`src/rtl/vga_timing_gen.sv`:
```
// Raster timing generator for the sprite engine. It produces the pixel position, sync and
// visible flags, and line/frame strobes, all stepped by a pixel-enable strobe.
module vga_timing_gen #(
  parameter int H_ACTIVE = 640,
  parameter int H_FP     = 16,
  parameter int H_SYNC   = 96,
  parameter int H_BP     = 48,
  parameter int V_ACTIVE = 480,
  parameter int V_FP     = 10,
  parameter int V_SYNC   = 2,
  parameter int V_BP     = 33
) (
  input  logic       clk,
  input  logic       reset,
  input  logic       pix_en,
  input  logic       polarity,
  output logic       hsync,
  output logic       vsync,
  output logic       visible,
  output logic [9:0] pix_x,
  output logic [9:0] pix_y,
  output logic       line_start,
  output logic       frame_start,
  output logic [7:0] frame_count
);

  // Both totals must fit the 10-bit counters (at most 1024).
  localparam int H_TOTAL = H_ACTIVE + H_FP + H_SYNC + H_BP;
  localparam int V_TOTAL = V_ACTIVE + V_FP + V_SYNC + V_BP;

  localparam logic [9:0]  H_LAST    = 10'(H_TOTAL - 1);
  localparam logic [9:0]  V_LAST    = 10'(V_TOTAL - 1);
  // The window bounds are 11 bits wide so that an end bound of 1024 can still be represented.
  localparam logic [10:0] H_VIS_END = 11'(H_ACTIVE);
  localparam logic [10:0] V_VIS_END = 11'(V_ACTIVE);
  localparam logic [10:0] HS_BEGIN  = 11'(H_ACTIVE + H_FP);
  localparam logic [10:0] HS_END    = 11'(H_ACTIVE + H_FP + H_SYNC);
  localparam logic [10:0] VS_BEGIN  = 11'(V_ACTIVE + V_FP);
  localparam logic [10:0] VS_END    = 11'(V_ACTIVE + V_FP + V_SYNC);

  logic       x_wrap;
  logic       y_wrap;
  logic [9:0] x_next;
  logic [9:0] y_next;
  logic       h_act;
  logic       v_act;
  logic       vis_next;

  // Decoding from the next-state position keeps the registered flags aligned with pix_x/pix_y.
  always_comb begin
    x_wrap = pix_en && (pix_x == H_LAST);
    y_wrap = x_wrap && (pix_y == V_LAST);
    x_next = pix_x;
    y_next = pix_y;
    if (pix_en) x_next = x_wrap ? 10'd0 : pix_x + 10'd1;
    if (x_wrap) y_next = y_wrap ? 10'd0 : pix_y + 10'd1;
    h_act    = ({1'b0, x_next} >= HS_BEGIN) && ({1'b0, x_next} < HS_END);
    v_act    = ({1'b0, y_next} >= VS_BEGIN) && ({1'b0, y_next} < VS_END);
    vis_next = ({1'b0, x_next} < H_VIS_END) && ({1'b0, y_next} < V_VIS_END);
  end

  // Polarity is applied every clock, so a change shows up without waiting for pix_en.
  always_ff @(posedge clk) begin
    if (reset) begin
      pix_x       <= 10'd0;
      pix_y       <= 10'd0;
      visible     <= 1'b1;
      hsync       <= ~polarity;
      vsync       <= ~polarity;
      line_start  <= 1'b0;
      frame_start <= 1'b0;
      frame_count <= 8'd0;
    end else begin
      pix_x       <= x_next;
      pix_y       <= y_next;
      visible     <= vis_next;
      hsync       <= h_act ? polarity : ~polarity;
      vsync       <= v_act ? polarity : ~polarity;
      line_start  <= x_wrap;
      frame_start <= y_wrap;
      if (y_wrap) frame_count <= frame_count + 8'd1;
    end
  end

endmodule
```
`config.mk`:
```
export PLATFORM = ihp-sg13g2
export DESIGN_NAME = vga_timing_gen
export DESIGN_NICKNAME = d
export VERILOG_FILES = /design/src/rtl/vga_timing_gen.sv
export SDC_FILE = /design/constraint.sdc
export NUM_CORES = 1
export LEC_CHECK = 0
export BUFFER_PORTS_ARGS = -buffer_cell sg13g2_buf_2
export CORE_ASPECT_RATIO = 1.5
export CORE_MARGIN = 30
export CORE_UTILIZATION = 50
export CTS_CLUSTER_SIZE = 8
export DETAILED_ROUTE_END_ITERATION = 8
export PLACE_DENSITY = 0.78
export SKIP_CTS_REPAIR_TIMING = 1
export SLEW_MARGIN = 20
export SYNTH_ARGS = -nofsm -noshare
export SYNTH_HDL_FRONTEND = slang
export SYNTH_SLANG_ARGS = --single-unit
```
`constraint.sdc`:
```
create_clock -name clk -period 2.2 [get_ports clk]
set_clock_uncertainty 0.2 [all_clocks]
set_input_delay 0.11 -clock clk [delete_from_list [all_inputs] [get_ports clk]]
set_output_delay 0.11 -clock clk [all_outputs]
set_load 0.01 [all_outputs]
```
### Word level (Yosys, flattened, before mapping)

Cells that the tools add are included.

* $add $sub $neg: 3
* $lt $le $gt $ge: 6
* equality and inequality tests: 2
* muxes and demuxes: 8
* bitwise logic cells: 1
* reduce and logical (&&, ||, !) cells: 5

Operators by type and width (number)
* 10-bit 2-to-1 mux: 4
* 10-bit by 1-bit adder with 10-bit output, second input constant: 2
* 10-bit equality test, second input constant: 2
* 10-bit < comparator, second input constant: 2
* 10-bit by 9-bit < comparator with 1-bit output, second input constant: 2
* 10-bit >= comparator, second input constant: 1
* 10-bit by 9-bit >= comparator with 1-bit output, second input constant: 1
* 8-bit by 1-bit adder with 8-bit output, second input constant: 1
* 1-bit logical AND: 5
* 1-bit 2-to-1 mux: 4
* 1-bit NOT: 1

* register bits after elaboration: 33
* bits of input ports: 4
* output and inout port bits: 33

### Logic depth before layout (Yosys ltp)

Gate-level depths: netlist of the first run.

* word-level depth: 9
* gate-level depth with buffers: 7
* gate-level depth less buffers: 6

### Worst setup path before layout of the first run

OpenSTA, ideal clock, no wires.

* path type: register to register
* from: register pix_x[0]
* to: register vsync
* library setup time: 0.127 ns
* data arrival time: 1.168 ns
* data required time: 1.873 ns
* setup slack: 0.704 ns
* stages on the path, launching flop included: 8
* path buffers: 1
* period minus slack after synthesis: 1.496 ns
* path through: dfrbpq_1 -> and4_1 -> nand3_1 -> buf_4 -> nor3_1 -> xor2_1 -> nand4_1 -> xor2_1

* cells in the longest elaborated chain, start to end: 9
* elaborated cells between the ends (all ways): 10

RTL lines
* from (decl): line 20 `output logic [9:0] pix_x,`
* from (signal assigned): line 74 `pix_x <= x_next;`
* 10-bit equality test (*): line 51 `x_wrap = pix_en && (pix_x == H_LAST);`
* 1-bit logical AND (*): line 51
* 1-bit logical AND: line 52 `y_wrap = x_wrap && (pix_y == V_LAST);`
* 10-bit 2-to-1 mux: line 56 `if (x_wrap) y_next = y_wrap ? 10'd0 : pix_y + 10'd1;`
* 10-bit 2-to-1 mux (*): line 56
* 10-bit by 9-bit >= comparator with 1-bit output or 10-bit by 9-bit < comparator with 1-bit output (tied branches): line 58 `v_act = ({1'b0, y_next} >= VS_BEGIN) && ({1'b0, y_next} < VS_END);`
* 1-bit logical AND (*): line 58
* 1-bit 2-to-1 mux (*): line 78 `vsync <= v_act ? polarity : ~polarity;`
* 1-bit 2-to-1 mux (*): line 64 `if (reset) begin`
* to (signal assigned): line 69 `vsync <= ~polarity;`
* to (signal assigned): line 78
* to (decl): line 18 `output logic vsync,`

Every way passes the cells marked *; elsewhere a longest branch is shown, timed or not.
A chain may end at the register's enable or synchronous reset.

### Final worst setup path of the first run

* from: input pix_en
* to: register vsync

* cells in the longest elaborated chain, start to end: 8
* elaborated cells between the ends (all ways): 9

RTL lines
* from (decl): line 15 `input logic pix_en,`
* 1-bit logical AND (*): line 51
* 1-bit logical AND: line 52
* 10-bit 2-to-1 mux: line 56
* 10-bit 2-to-1 mux (*): line 56
* 10-bit by 9-bit >= comparator with 1-bit output or 10-bit by 9-bit < comparator with 1-bit output (tied branches): line 58
* 1-bit logical AND (*): line 58
* 1-bit 2-to-1 mux (*): line 78
* 1-bit 2-to-1 mux (*): line 64

Marked as above.

==> impl_table.tex, run 1 <==
\begin{tabular}{lr}
\hline
Metric & Value \\
\hline
\multicolumn{2}{l}{\textbf{Placement}} \\
Cell count after placement & 239 \\
Pre-CTS setup slack & 0.4269 ns \\
PortBufs & 36 \\
Post-DP HPWL & 4647 µm \\
Final GP Congestion & 0.4907 \\
\multicolumn{2}{l}{\textbf{STA}} \\
Period minus WS final & 1.877 ns \\
Final Cycle Share & 0.8531 \\
Highest achievable clock rate & 0.5328 GHz \\
Max-slew headroom & 0.8621 \\
Final Max Slew Viols & 0 \\
Number of max-fanout violations in the final report & 0 \\
Setup Viol. Count Final & 0 \\
Setup repair after global routing missed its margin & false \\
Setup ws final & 0.3232 ns \\
Fin. Hold Viols & 0 \\
Worst hold-check slack & 0.1383 ns \\
Setup TNS & 0 ns \\
Transition time at the pin with the least slew margin & 0.3459 ns \\
\multicolumn{2}{l}{\textbf{Die}} \\
Die Ht & 155.5 µm \\
Die X-Extent & 123.7 µm \\
Total core area & 0.005988 mm² \\
Initial Util & 0.5082 \\
IO Count & 37 \\
Total die area & 0.01924 mm² \\
Number of tap cells added at floorplan & 0 \\
Number of rows created at floorplan & 25 \\
\multicolumn{2}{l}{\textbf{Clock network}} \\
Clock sink count & 33 \\
Clock insertion delay at the later pin of the skew report & 0.22 ns \\
TritonCTS buffer count & 9 \\
H-tree depth & 3 \\
Clock slew seen by the registers of the worst setup and hold paths & 0.04 ns \\
Number of buffers on the longest clock path & 2 \\
CTS tree & built \\
Root cell of the clock tree & sg13g2\_buf\_4 \\
\multicolumn{2}{l}{\textbf{Global route}} \\
Number of global-route vias before repair & 1279 \\
Number of antenna violations at the first check in global routing & 0 \\
Global-route wire length before repair & 8712 µm \\
Total gr overflow & 0 \\
Overall Global Routing Usage & 0.04231 \\
Maximum number of pins on one net before global-route repair & 9 \\
\multicolumn{2}{l}{\textbf{Final layout}} \\
Layout fillers & 333 \\
Fraction of layout cells with a size suffix above 1 & 0.1899 \\
Nets & 257 \\
Non-filler instance count after layout & 258 \\
Antenna diode instance count & 0 \\
Multi-input gate area & 0.001352 mm² \\
Syn-to-layout area delta & 25.04\% \\
Reg area & 0.001617 mm² \\
\multicolumn{2}{l}{\textbf{Hold path}} \\
Type of the tightest min-delay check & reg -> reg \\
Hold path startpoint & frame\_count[7] \\
\multicolumn{2}{l}{\textbf{Setup path}} \\
Setup crit start kind & input port \\
R2R Path Start & pix\_x[0] \\
Signal arrival time at the worst endpoint & 1.77 ns \\
Worst Setup SP & pix\_en \\
Maximum fanout along the worst path & 7 \\
Setup Crit Path Kind & in -> reg \\
Worst endpoint required time & 2.09 ns \\
CP Capture Type & flip-flop \\
\multicolumn{2}{l}{\textbf{Synth}} \\
Largest family of logic cells by synthesized area & simple AND/OR/NAND/NOR gates \\
Biggest area contributors in the synthesized netlist & sg13g2\_dfrbpq\_1 53\%, sg13g2\_xor2\_1 8.6\%, sg13g2\_nor2\_1 6.7\% \\
Most instantiated flip-flop cell in the synthesis netlist & sg13g2\_dfrbpq\_1 \\
Post-synthesis mux area share & 0.01193 \\
Most frequent cell after synthesis & sg13g2\_dfrbpq\_1 \\
Post-synthesis xor/xnor area fraction & 0.1336 \\
Simple-Gate Fraction of Synth Area & 0.2749 \\
Post-synth cell types & 25 \\
Summed instance area of the synthesized netlist & 0.003043 mm² \\
Syn Area/Cell & 17.90 µm² \\
Number of standard cells after synthesis & 170 \\
Yosys synthesis warning count & 1 \\
Yosys top cell area share & 0.5313 \\
Top cell types by occurrence after synthesis & 33 x sg13g2\_dfrbpq\_1, 28 x sg13g2\_nor2\_1, 18 x sg13g2\_xor2\_1, 11 x sg13g2\_nand2\_1 \\
Compound-gate portion of the synthesized area & 0.02385 \\
Fraction of the yosys area taken by sequential cells & 0.5313 \\
Number of register bits inferred by synthesis & 33 \\
Cell taking the most area after synthesis & sg13g2\_dfrbpq\_1 \\
\multicolumn{2}{l}{\textbf{Flow run}} \\
Number of max-capacitance violations reported & 0 \\
\multicolumn{2}{l}{\textbf{Drt}} \\
Number of antenna-violating nets in the routed design & 0 \\
Number of DRC violations after detailed routing & 0 \\
Routed len/inst & 22.17 µm \\
Detail-routed via count per cell & 5.271 \\
Total wirelength of the detailed-routed design & 5720 µm \\
Detailed-routing iteration count for the pre-antenna-repair pass & 4 \\
Total number of vias & 1360 \\
Initial drt markers & 80 \\
\multicolumn{2}{l}{\textbf{Power and ir drop}} \\
Worst supply voltage drop on vdd & 0.001808 V \\
PwrDens & 301.5 mW/mm² \\
Leak pwr & 147.1 nW \\
\multicolumn{2}{l}{\textbf{Run status}} \\
Run status & completed \\
\hline
\end{tabular}
-- cells by family (layout without fill, tap and decap cells) --
group	after synthesis	count (layout)
buffers and inverters	7	63
xor gates and xnor gates	28	28
and+or+nand+nor	91	91
muxes	2	2
AOI/OAI and AO/OA	8	8
other	1	33
DFF	33	33
-- placed cells by master (no fill, tap or decap), types with 5 or more instances in the layout --
cell	count
sg13g2_buf_1	5
sg13g2_and2_1	10
sg13g2_xnor2_1	10
sg13g2_tiehi	33
sg13g2_inv_1	10
sg13g2_nand4_1	7
sg13g2_buf_4	9
sg13g2_nand2_1	11
sg13g2_nand3_1	9
sg13g2_nor3_1	6
sg13g2_buf_2	36
sg13g2_nor2_1	28
sg13g2_xor2_1	18
sg13g2_dfrbpq_1	33
sg13g2_nor2b_1	5
-- worst max-delay path, stage by stage --
cell,delay [ns]
sg13g2_dlygate4sd3_1,0.35
sg13g2_buf_2,0.09
sg13g2_and4_1,0.21
sg13g2_nand3_1,0.31
sg13g2_nor3_1,0.24
sg13g2_xor2_1,0.17
sg13g2_nand4_1,0.15
sg13g2_xor2_1,0.13
-- registers in the layout, summed over array words and instances, names as in the netlist --
| name | cells |
|---|---|
| visible | 1 |
| pix_y | 10 |
| vsync | 1 |
| frame_start | 1 |
| frame_count | 8 |
| hsync | 1 |
| line_start | 1 |
| pix_x | 10 |
-- per-stage QoR --
stage	area [µm²]	utilization	total power, mW
floorplan	3275	-	0.8407
global placement	3587	0.5991	0.8498
detailed placement	3587	0.5991	0.8505
CTS	3756	0.6273	1.153
global route	3805	0.6355	1.189
finish	3805	0.6355	1.147
-- power breakdown --
group,total [mW],switching [mW],internal [mW]
combinational,0.0295,0.0185,0.0109
clock,0.302,0.143,0.159
sequential,0.816,0.00293,0.813
total,1.15,0.164,0.983
-- path summary, 6_finish.rpt --
kind,slack (ns),depth (start not counted),endpoint
max,0.32,8,vsync
min,0.14,2,frame_count[7]
max reg2reg,0.41,6,vsync
min reg2reg,0.14,2,frame_count[7]
-- layout make-up --
type	count	share of cell area
Multi-Input combinational cell	129	0.3553
Clock inverter	7	0.01001
Inverter	3	0.004292
Sequential cell	33	0.4249
Tie cell	33	0.06295
Timing Repair Buffer	44	0.1082
Clock buffer	9	0.03433
-- routing by layer --
metal | vias to the layer above | global-route usage | routed length [µm]
Metal1 | 736 | - | -
Metal2 | 592 | 0.1199 | 3408
Metal5 | - | 0 | 0
Metal3 | 32 | 0.05628 | 2115
Metal4 | 0 | 0.001703 | 196
(Power assumes the default switching activity.)
==> run 2, diff against run 1 <==
PLACE_DENSITY = 0.75   (was 0.78)
==> impl_table.tex, run 2 (synthesis gave the netlist of run 1 again) <==
\begin{tabular}{lr}
\hline
Metric & Value \\
\hline
\multicolumn{2}{l}{\textbf{Clock network}} \\
Clock sink count & 33 (unchanged) \\
Root cell of the clock tree & sg13g2\_buf\_4 \\
Clock slew seen by the registers of the worst setup and hold paths & 0.04 ns (about the same) \\
TritonCTS buffer count & 9 (unchanged) \\
H-tree depth & 3 (unchanged) \\
Clock insertion delay at the later pin of the skew report & 0.23 ns (about the same) \\
Number of buffers on the longest clock path & 2 (unchanged) \\
CTS tree & built \\
\multicolumn{2}{l}{\textbf{Global route}} \\
Overall Global Routing Usage & 0.04268 (+0.0003661) \\
Total gr overflow & 0 (unchanged) \\
Global-route wire length before repair & 8798 µm (+0.99\%) \\
Number of global-route vias before repair & 1322 (+3.4\%) \\
Maximum number of pins on one net before global-route repair & 9 (unchanged) \\
Number of antenna violations at the first check in global routing & 0 (unchanged) \\
\multicolumn{2}{l}{\textbf{Setup path}} \\
CP Capture Type & flip-flop \\
Signal arrival time at the worst endpoint & 1.78 ns (about the same) \\
Critical R2R Capture & frame\_count[4] \\
Setup Crit Path Kind & in -> reg \\
Register-to-Register Setup Slack & 0.42 ns (about the same) \\
Capture point of the critical path & frame\_count[4] \\
Setup crit start kind & input port \\
R2R cell count & 7 (+1) \\
R2R Path Start & pix\_x[0] \\
Worst Setup SP & pix\_en \\
Worst endpoint required time & 2.11 ns (+0.02 ns) \\
Maximum fanout along the worst path & 7 (unchanged) \\
\multicolumn{2}{l}{\textbf{Final layout}} \\
Most common cell after layout, fill and taps aside & sg13g2\_buf\_2 \\
Nets & 258 (+0.39\%) \\
Highest-count cells in the layout ignoring fill and taps & 36 x sg13g2\_buf\_2, 33 x sg13g2\_dfrbpq\_1, 33 x sg13g2\_tiehi \\
Final standard cell area without fillers & 0.003812 mm² (+0.19\%) \\
Syn-to-layout area delta & 25.28\% \\
Layout fillers & 315 (-5.4\%) \\
Top flop regs & pix\_x x10, pix\_y x10, frame\_count x8 \\
Non-filler instance count after layout & 259 (+0.39\%) \\
Antenna diode instance count & 0 (unchanged) \\
Fraction of layout cells with a size suffix above 1 & 0.1892 (-0.0007333) \\
\multicolumn{2}{l}{\textbf{Die}} \\
Number of tap cells added at floorplan & 0 (unchanged) \\
Total core area & 0.005988 mm² (unchanged) \\
Total die area & 0.01924 mm² (unchanged) \\
Number of rows created at floorplan & 25 (unchanged) \\
Die X-Extent & 123.7 µm (unchanged) \\
Die Ht & 155.5 µm (unchanged) \\
IO Count & 37 (unchanged) \\
Initial Util & 0.5082 (unchanged) \\
\multicolumn{2}{l}{\textbf{Drt}} \\
Number of antenna-violating nets in the routed design & 0 (unchanged) \\
Routed len/inst & 22.67 µm (+2.3\%) \\
DRT Metal2 WL & 3596 µm (+5.5\%) \\
Detail-routed via count per cell & 5.151 (-2.3\%) \\
Total number of vias & 1334 (-1.9\%) \\
Detailed-routing iteration count for the pre-antenna-repair pass & 4 (unchanged) \\
Metal4 routed WL & 69 µm (-65\%) \\
Total wirelength of the detailed-routed design & 5872 µm (+2.7\%) \\
Initial drt markers & 75 (-6.3\%) \\
Number of DRC violations after detailed routing & 0 (unchanged) \\
Metal3 routed WL & 2206 µm (+4.3\%) \\
\multicolumn{2}{l}{\textbf{Placement}} \\
Post-DP HPWL & 4548 µm (-2.1\%) \\
Standard cell area after detailed placement & 0.003594 mm² (+0.20\%) \\
PortBufs & 36 (unchanged) \\
Cell count after placement & 240 (+0.42\%) \\
Final GP Congestion & 0.5190 (+5.8\%) \\
\multicolumn{2}{l}{\textbf{Hold path}} \\
Type of the tightest min-delay check & reg -> reg \\
Worst hold stages & 2 (unchanged) \\
\multicolumn{2}{l}{\textbf{STA}} \\
Setup Viol. Count Final & 0 (unchanged) \\
Fin. Hold Viols & 0 (unchanged) \\
Period minus WS final & 1.869 ns (-0.007421 ns) \\
Final Cycle Share & 0.8497 (-0.003373) \\
Setup repair after global routing missed its margin & false \\
Transition time at the pin with the least slew margin & 0.3685 ns (+0.02258 ns) \\
Number of max-fanout violations in the final report & 0 (unchanged) \\
Setup TNS & 0 ns (unchanged) \\
Final Max Slew Viols & 0 (unchanged) \\
Highest achievable clock rate & 0.5349 GHz (+0.40\%) \\
Max-slew headroom & 0.8531 (-0.009004) \\
\multicolumn{2}{l}{\textbf{Power and ir drop}} \\
Leak pwr & 152.3 nW (+3.6\%) \\
PwrDens & 302.7 mW/mm² (+0.41\%) \\
Worst supply voltage drop on vdd & 0.001635 V (-9.6\%) \\
\multicolumn{2}{l}{\textbf{Flow run}} \\
Number of max-capacitance violations reported & 0 (unchanged) \\
\multicolumn{2}{l}{\textbf{Run status}} \\
Run status & completed \\
\hline
\end{tabular}
[run 2: cell types whose count changed in the layout (fill, tap and decap cells not counted), sizes merged]
| cell | delta |
|---|---|
| buf | +1 |
[run 2: worst min-delay path by stage]
stage	startpoint	endpoint	slack (ns)
after global routing	frame_count[7]	frame_count[7]	0.16
after floorplan	polarity	hsync	-0.01
after CTS	polarity	vsync	-0.16
after global placement	polarity	hsync	0.07
final	frame_count[7]	frame_count[7]	0.14
after detailed placement	polarity	vsync	0.07
[run 2: per-layer routing]
layer | vias up | global-route usage | share of wire
Metal5 | - | 0 | 0
Metal4 | 0 | 0 | 0.012
Metal3 | 17 | 0.05483 | 0.38
Metal2 | 578 | 0.1253 | 0.61
Metal1 | 739 | - | -
[run 2: critical path, cell delays in order]
cell and delay [ns]:
sg13g2_dlygate4sd3_1 0.35, sg13g2_buf_2 0.09, sg13g2_and4_1 0.21, sg13g2_nand3_1 0.26, sg13g2_buf_1 0.17, sg13g2_nor3_2 0.22, sg13g2_nand4_1 0.18, sg13g2_xor2_1 0.13
sg13g2_nor2_1 0.05
[run 2: per-stage QoR]
step           total power, mW  utilization  hold slack [ns]  setup slack (ns)
2_1_floorplan           0.8407            -         -0.01144            0.7045
3_3_place_gp            0.8502       0.6003          0.06961            0.5001
3_5_place_dp            0.8500       0.6003          0.07071            0.4539
4_1_cts                  1.153       0.6285          -0.1640            0.4447
5_1_grt                  1.189       0.6367           0.1625            0.2436
6_report                 1.154       0.6367           0.1445            0.3306
[run 2: power breakdown]
part           switching (mW)  internal, mW
sequential            0.00282         0.812
clock                   0.149         0.159
combinational          0.0188        0.0112
[run 2: final cells by class]
| class | count | area, µm² | area share |
|---|---|---|---|
| Clock buffer | 9 | 130.6 | 0.03427 |
| Clock inverter | 7 | 38.10 | 0.009995 |
| Inverter | 3 | 16.33 | 0.004284 |
| Multi-Input combinational cell | 129 | 1352 | 0.3546 |
| Sequential cell | 33 | 1617 | 0.4241 |
| Tie cell | 33 | 239.5 | 0.06283 |
| Timing Repair Buffer | 45 | 419.1 | 0.1099 |
==> run 3, diff against run 2 <==
ABC_AREA = 1   (was default)
CORE_UTILIZATION = 49   (was 50)
PLACE_DENSITY = 0.77   (was 0.75)
clock period = 1.7 ns   (was 2.2 ns; I/O delays follow)
==> impl_table.tex, run 3 <==
\begin{tabular}{lr}
\hline
Metric & Value \\
\hline
\multicolumn{2}{l}{\textbf{Synth}} \\
Most frequent cell after synthesis & sg13g2\_dfrbpq\_1 \\
Fraction of the yosys area taken by sequential cells & 0.5463 (+0.01498) \\
Cell taking the most area after synthesis & sg13g2\_dfrbpq\_1 \\
Biggest area contributors in the synthesized netlist & sg13g2\_dfrbpq\_1 55\%, sg13g2\_nand2\_1 6.6\%, sg13g2\_nor2\_1 6.6\% \\
Summed instance area of the synthesized netlist & 0.002959 mm² (-2.7\%) \\
Number of standard cells after synthesis & 189 (+11\%) \\
Number of register bits inferred by synthesis & 33 (unchanged) \\
Yosys synthesis warning count & 1 (unchanged) \\
Top cell types by occurrence after synthesis & 33 x sg13g2\_dfrbpq\_1, 27 x sg13g2\_nand2\_1, 27 x sg13g2\_nor2\_1, 24 x sg13g2\_inv\_1, 17 x sg13g2\_nor3\_1 \\
Yosys top cell area share & 0.5463 (+0.01498) \\
Most instantiated flip-flop cell in the synthesis netlist & sg13g2\_dfrbpq\_1 \\
Syn Area/Cell & 15.66 µm² (-13\%) \\
Post-synth cell types & 24 (-4.0\%) \\
\multicolumn{2}{l}{\textbf{Power and ir drop}} \\
Leak pwr & 136.8 nW (-10\%) \\
Worst supply voltage drop on vdd & 0.005366 V (+230\%) \\
PwrDens & 376.3 mW/mm² (+24\%) \\
\multicolumn{2}{l}{\textbf{STA}} \\
Worst hold-check slack & 0.05642 ns (-0.08804 ns) \\
Max-slew headroom & 0.9160 (+0.06297) \\
Fin. Hold Viols & 0 (unchanged) \\
Number of max-fanout violations in the final report & 0 (unchanged) \\
Setup repair after global routing missed its margin & true \\
Transition time at the pin with the least slew margin & 0.2106 ns (-0.1579 ns) \\
Highest achievable clock rate & 0.5564 GHz \\
Final Max Slew Viols & 0 (unchanged) \\
Period minus WS final & 1.797 ns \\
Setup Viol. Count Final & 6 (+6) \\
Setup TNS & -0.3047 ns (-0.3047 ns) \\
Final Cycle Share & 1.057 \\
Setup ws final & -0.09712 ns (-0.4277 ns) \\
\multicolumn{2}{l}{\textbf{Final layout}} \\
Syn-to-layout area delta & 33.23\% \\
Fraction of layout cells with a size suffix above 1 & 0.2391 (+0.04987) \\
Antenna diode instance count & 0 (unchanged) \\
Top flop regs & pix\_x x10, pix\_y x10, frame\_count x8 \\
Nets & 296 (+15\%) \\
Most common cell after layout, fill and taps aside & sg13g2\_buf\_2 \\
Highest-count cells in the layout ignoring fill and taps & 39 x sg13g2\_buf\_2, 33 x sg13g2\_tiehi, 31 x sg13g2\_dfrbpq\_1 \\
\multicolumn{2}{l}{\textbf{Run status}} \\
Violated checks & negative setup slack \\
Run status & complete, but fails checks \\
\multicolumn{2}{l}{\textbf{Die}} \\
Initial Util & 0.4980 (-0.01017) \\
Number of tap cells added at floorplan & 0 (unchanged) \\
Total core area & 0.005942 mm² (-0.76\%) \\
IO Count & 37 (unchanged) \\
Total die area & 0.01916 mm² (-0.43\%) \\
Die Ht & 155.2 µm (-0.23\%) \\
Number of rows created at floorplan & 25 (unchanged) \\
Die X-Extent & 123.5 µm (-0.20\%) \\
\multicolumn{2}{l}{\textbf{Global route}} \\
Maximum number of pins on one net before global-route repair & 9 (unchanged) \\
Number of global-route vias before repair & 1391 (+5.2\%) \\
Number of antenna violations at the first check in global routing & 0 (unchanged) \\
Global-route wire length before repair & 8827 µm (+0.33\%) \\
Total gr overflow & 0 (unchanged) \\
Overall Global Routing Usage & 0.04305 (+0.0003713) \\
\multicolumn{2}{l}{\textbf{Drt}} \\
Metal4 routed WL & 68 µm (-1.4\%) \\
Total number of vias & 1445 (+8.3\%) \\
Number of antenna-violating nets in the routed design & 0 (unchanged) \\
Detail-routed via count per cell & 4.865 (-5.5\%) \\
Metal3 routed WL & 2334 µm (+5.8\%) \\
Number of DRC violations after detailed routing & 0 (unchanged) \\
Total wirelength of the detailed-routed design & 5816 µm (-0.95\%) \\
Detailed-routing iteration count for the pre-antenna-repair pass & 4 (unchanged) \\
Initial drt markers & 77 (+2.7\%) \\
Routed len/inst & 19.58 µm (-14\%) \\
DRT Metal2 WL & 3414 µm (-5.1\%) \\
\multicolumn{2}{l}{\textbf{Setup path}} \\
Worst endpoint required time & 1.61 ns (-0.50 ns) \\
Worst path buffer plus inverter count & 2 (-1) \\
Signal arrival time at the worst endpoint & 1.70 ns (-0.08 ns) \\
CP peak stage delay & 0.23 ns (-0.12 ns) \\
Maximum fanout along the worst path & 5 (-2) \\
Setup Crit Path Kind & reg -> reg \\
Cell mode on critical path & sg13g2\_nand2\_1 \\
Worst-path cell chain & nand3\_1 -> nor3\_2 -> nand4\_1 -> buf\_2 -> nor3\_2 -> buf\_2 -> nand4\_1 -> nand3\_1 -> nand2\_1 -> nand2\_1 -> nand2\_1 \\
Dominant delay contributor by cell family on the critical path & simple AND/OR/NAND/NOR gates \\
Max stage delay cell, worst path & sg13g2\_nor3\_2 \\
Setup crit start kind & flip-flop \\
CP Capture Type & flip-flop \\
\multicolumn{2}{l}{\textbf{Clock network}} \\
Clock sink count & 33 (unchanged) \\
Number of buffers on the longest clock path & 2 (unchanged) \\
CTS tree & built \\
Clock insertion delay at the later pin of the skew report & 0.22 ns (about the same) \\
TritonCTS buffer count & 9 (unchanged) \\
Clock slew seen by the registers of the worst setup and hold paths & 0.04 ns (about the same) \\
H-tree depth & 3 (unchanged) \\
Root cell of the clock tree & sg13g2\_buf\_4 \\
\multicolumn{2}{l}{\textbf{Placement}} \\
Final GP Congestion & 0.5059 (-2.5\%) \\
Post-DP HPWL & 4656 µm (+2.4\%) \\
PortBufs & 36 (unchanged) \\
\multicolumn{2}{l}{\textbf{Flow run}} \\
Number of max-capacitance violations reported & 0 (unchanged) \\
\multicolumn{2}{l}{\textbf{Hold path}} \\
Type of the tightest min-delay check & in -> reg \\
\hline
\end{tabular}
## run 3: path summary, 6_finish.rpt
| kind | start | to | slack, ns | cells after the start |
|---|---|---|---|---|
| setup reg to reg | pix_x[1] | vsync | -0.1 | 11 |
| setup / recovery | pix_x[1] | vsync | -0.1 | 11 |
| hold / removal | pix_en | pix_x[3] | 0.06 | 6 |
| hold reg to reg | pix_y[6] | pix_y[6] | 0.10 | 2 |
## run 3: stage by stage
stage	area, µm²	worst slack, ns	cells	utilization	total power [mW]
6_report	3943	-0.09712	297	0.6635	1.484
5_1_grt	3943	-0.2099	297	0.6635	1.539
4_1_cts	3767	-0.02005	284	0.6339	1.487
3_5_place_dp	3598	-0.005350	268	0.6055	1.095
3_3_place_gp	3598	0.04412	268	0.6055	1.094
2_1_floorplan	3192	0.07741	221	-	1.081
## run 3: worst reg2reg max path: stages (launching register included)
cell and delay (ns):
sg13g2_dfrbpq_2 0.19, sg13g2_nand3_1 0.16, sg13g2_nor3_2 0.23, sg13g2_nand4_1 0.15
sg13g2_buf_2 0.12, sg13g2_nor3_2 0.14, sg13g2_buf_2 0.13, sg13g2_nand4_1 0.10
sg13g2_nand3_1 0.11, sg13g2_nand2_1 0.07, sg13g2_nand2_1 0.04, sg13g2_nand2_1 0.04
## run 3: cells by family (layout without fill, tap and decap cells)
logic type,after synthesis,after routing,share of synthesized area
XOR/XNOR,6,6,0.02943
flip-flops,33,33,0.5463
AND/OR/NAND/NOR,113,113,0.3409
buffers and inverters,26,102,0.04905
other,1,33,0.002452
AO/OA/AOI/OAI,10,10,0.03188
## run 3: metal layers
| metal | vias to the layer above | share of wire | track usage |
|---|---|---|---|
| Metal3 | 23 | 0.40 | 0.06339 |
| Metal5 | - | 0 | 0 |
| Metal2 | 604 | 0.59 | 0.1156 |
| Metal4 | 0 | 0.012 | 0 |
| Metal1 | 818 | - | - |
## run 3: power by group
part	switching, mW	internal, mW	total [mW]
clock	0.185	0.206	0.391
sequential	0.00152	1.05	1.05
combinational	0.0247	0.0153	0.0400
## run 3: area by class of cell
| type | instances | area (µm²) |
|---|---|---|
| Clock buffer | 9 | 130.6 |
| Clock inverter | 7 | 38.10 |
| Fill cell | 348 | 1999 |
| Inverter | 24 | 132.5 |
| Multi-Input combinational cell | 129 | 1216 |
| Sequential cell | 33 | 1620 |
| Tie cell | 33 | 239.5 |
| Timing Repair Buffer | 62 | 566.1 |
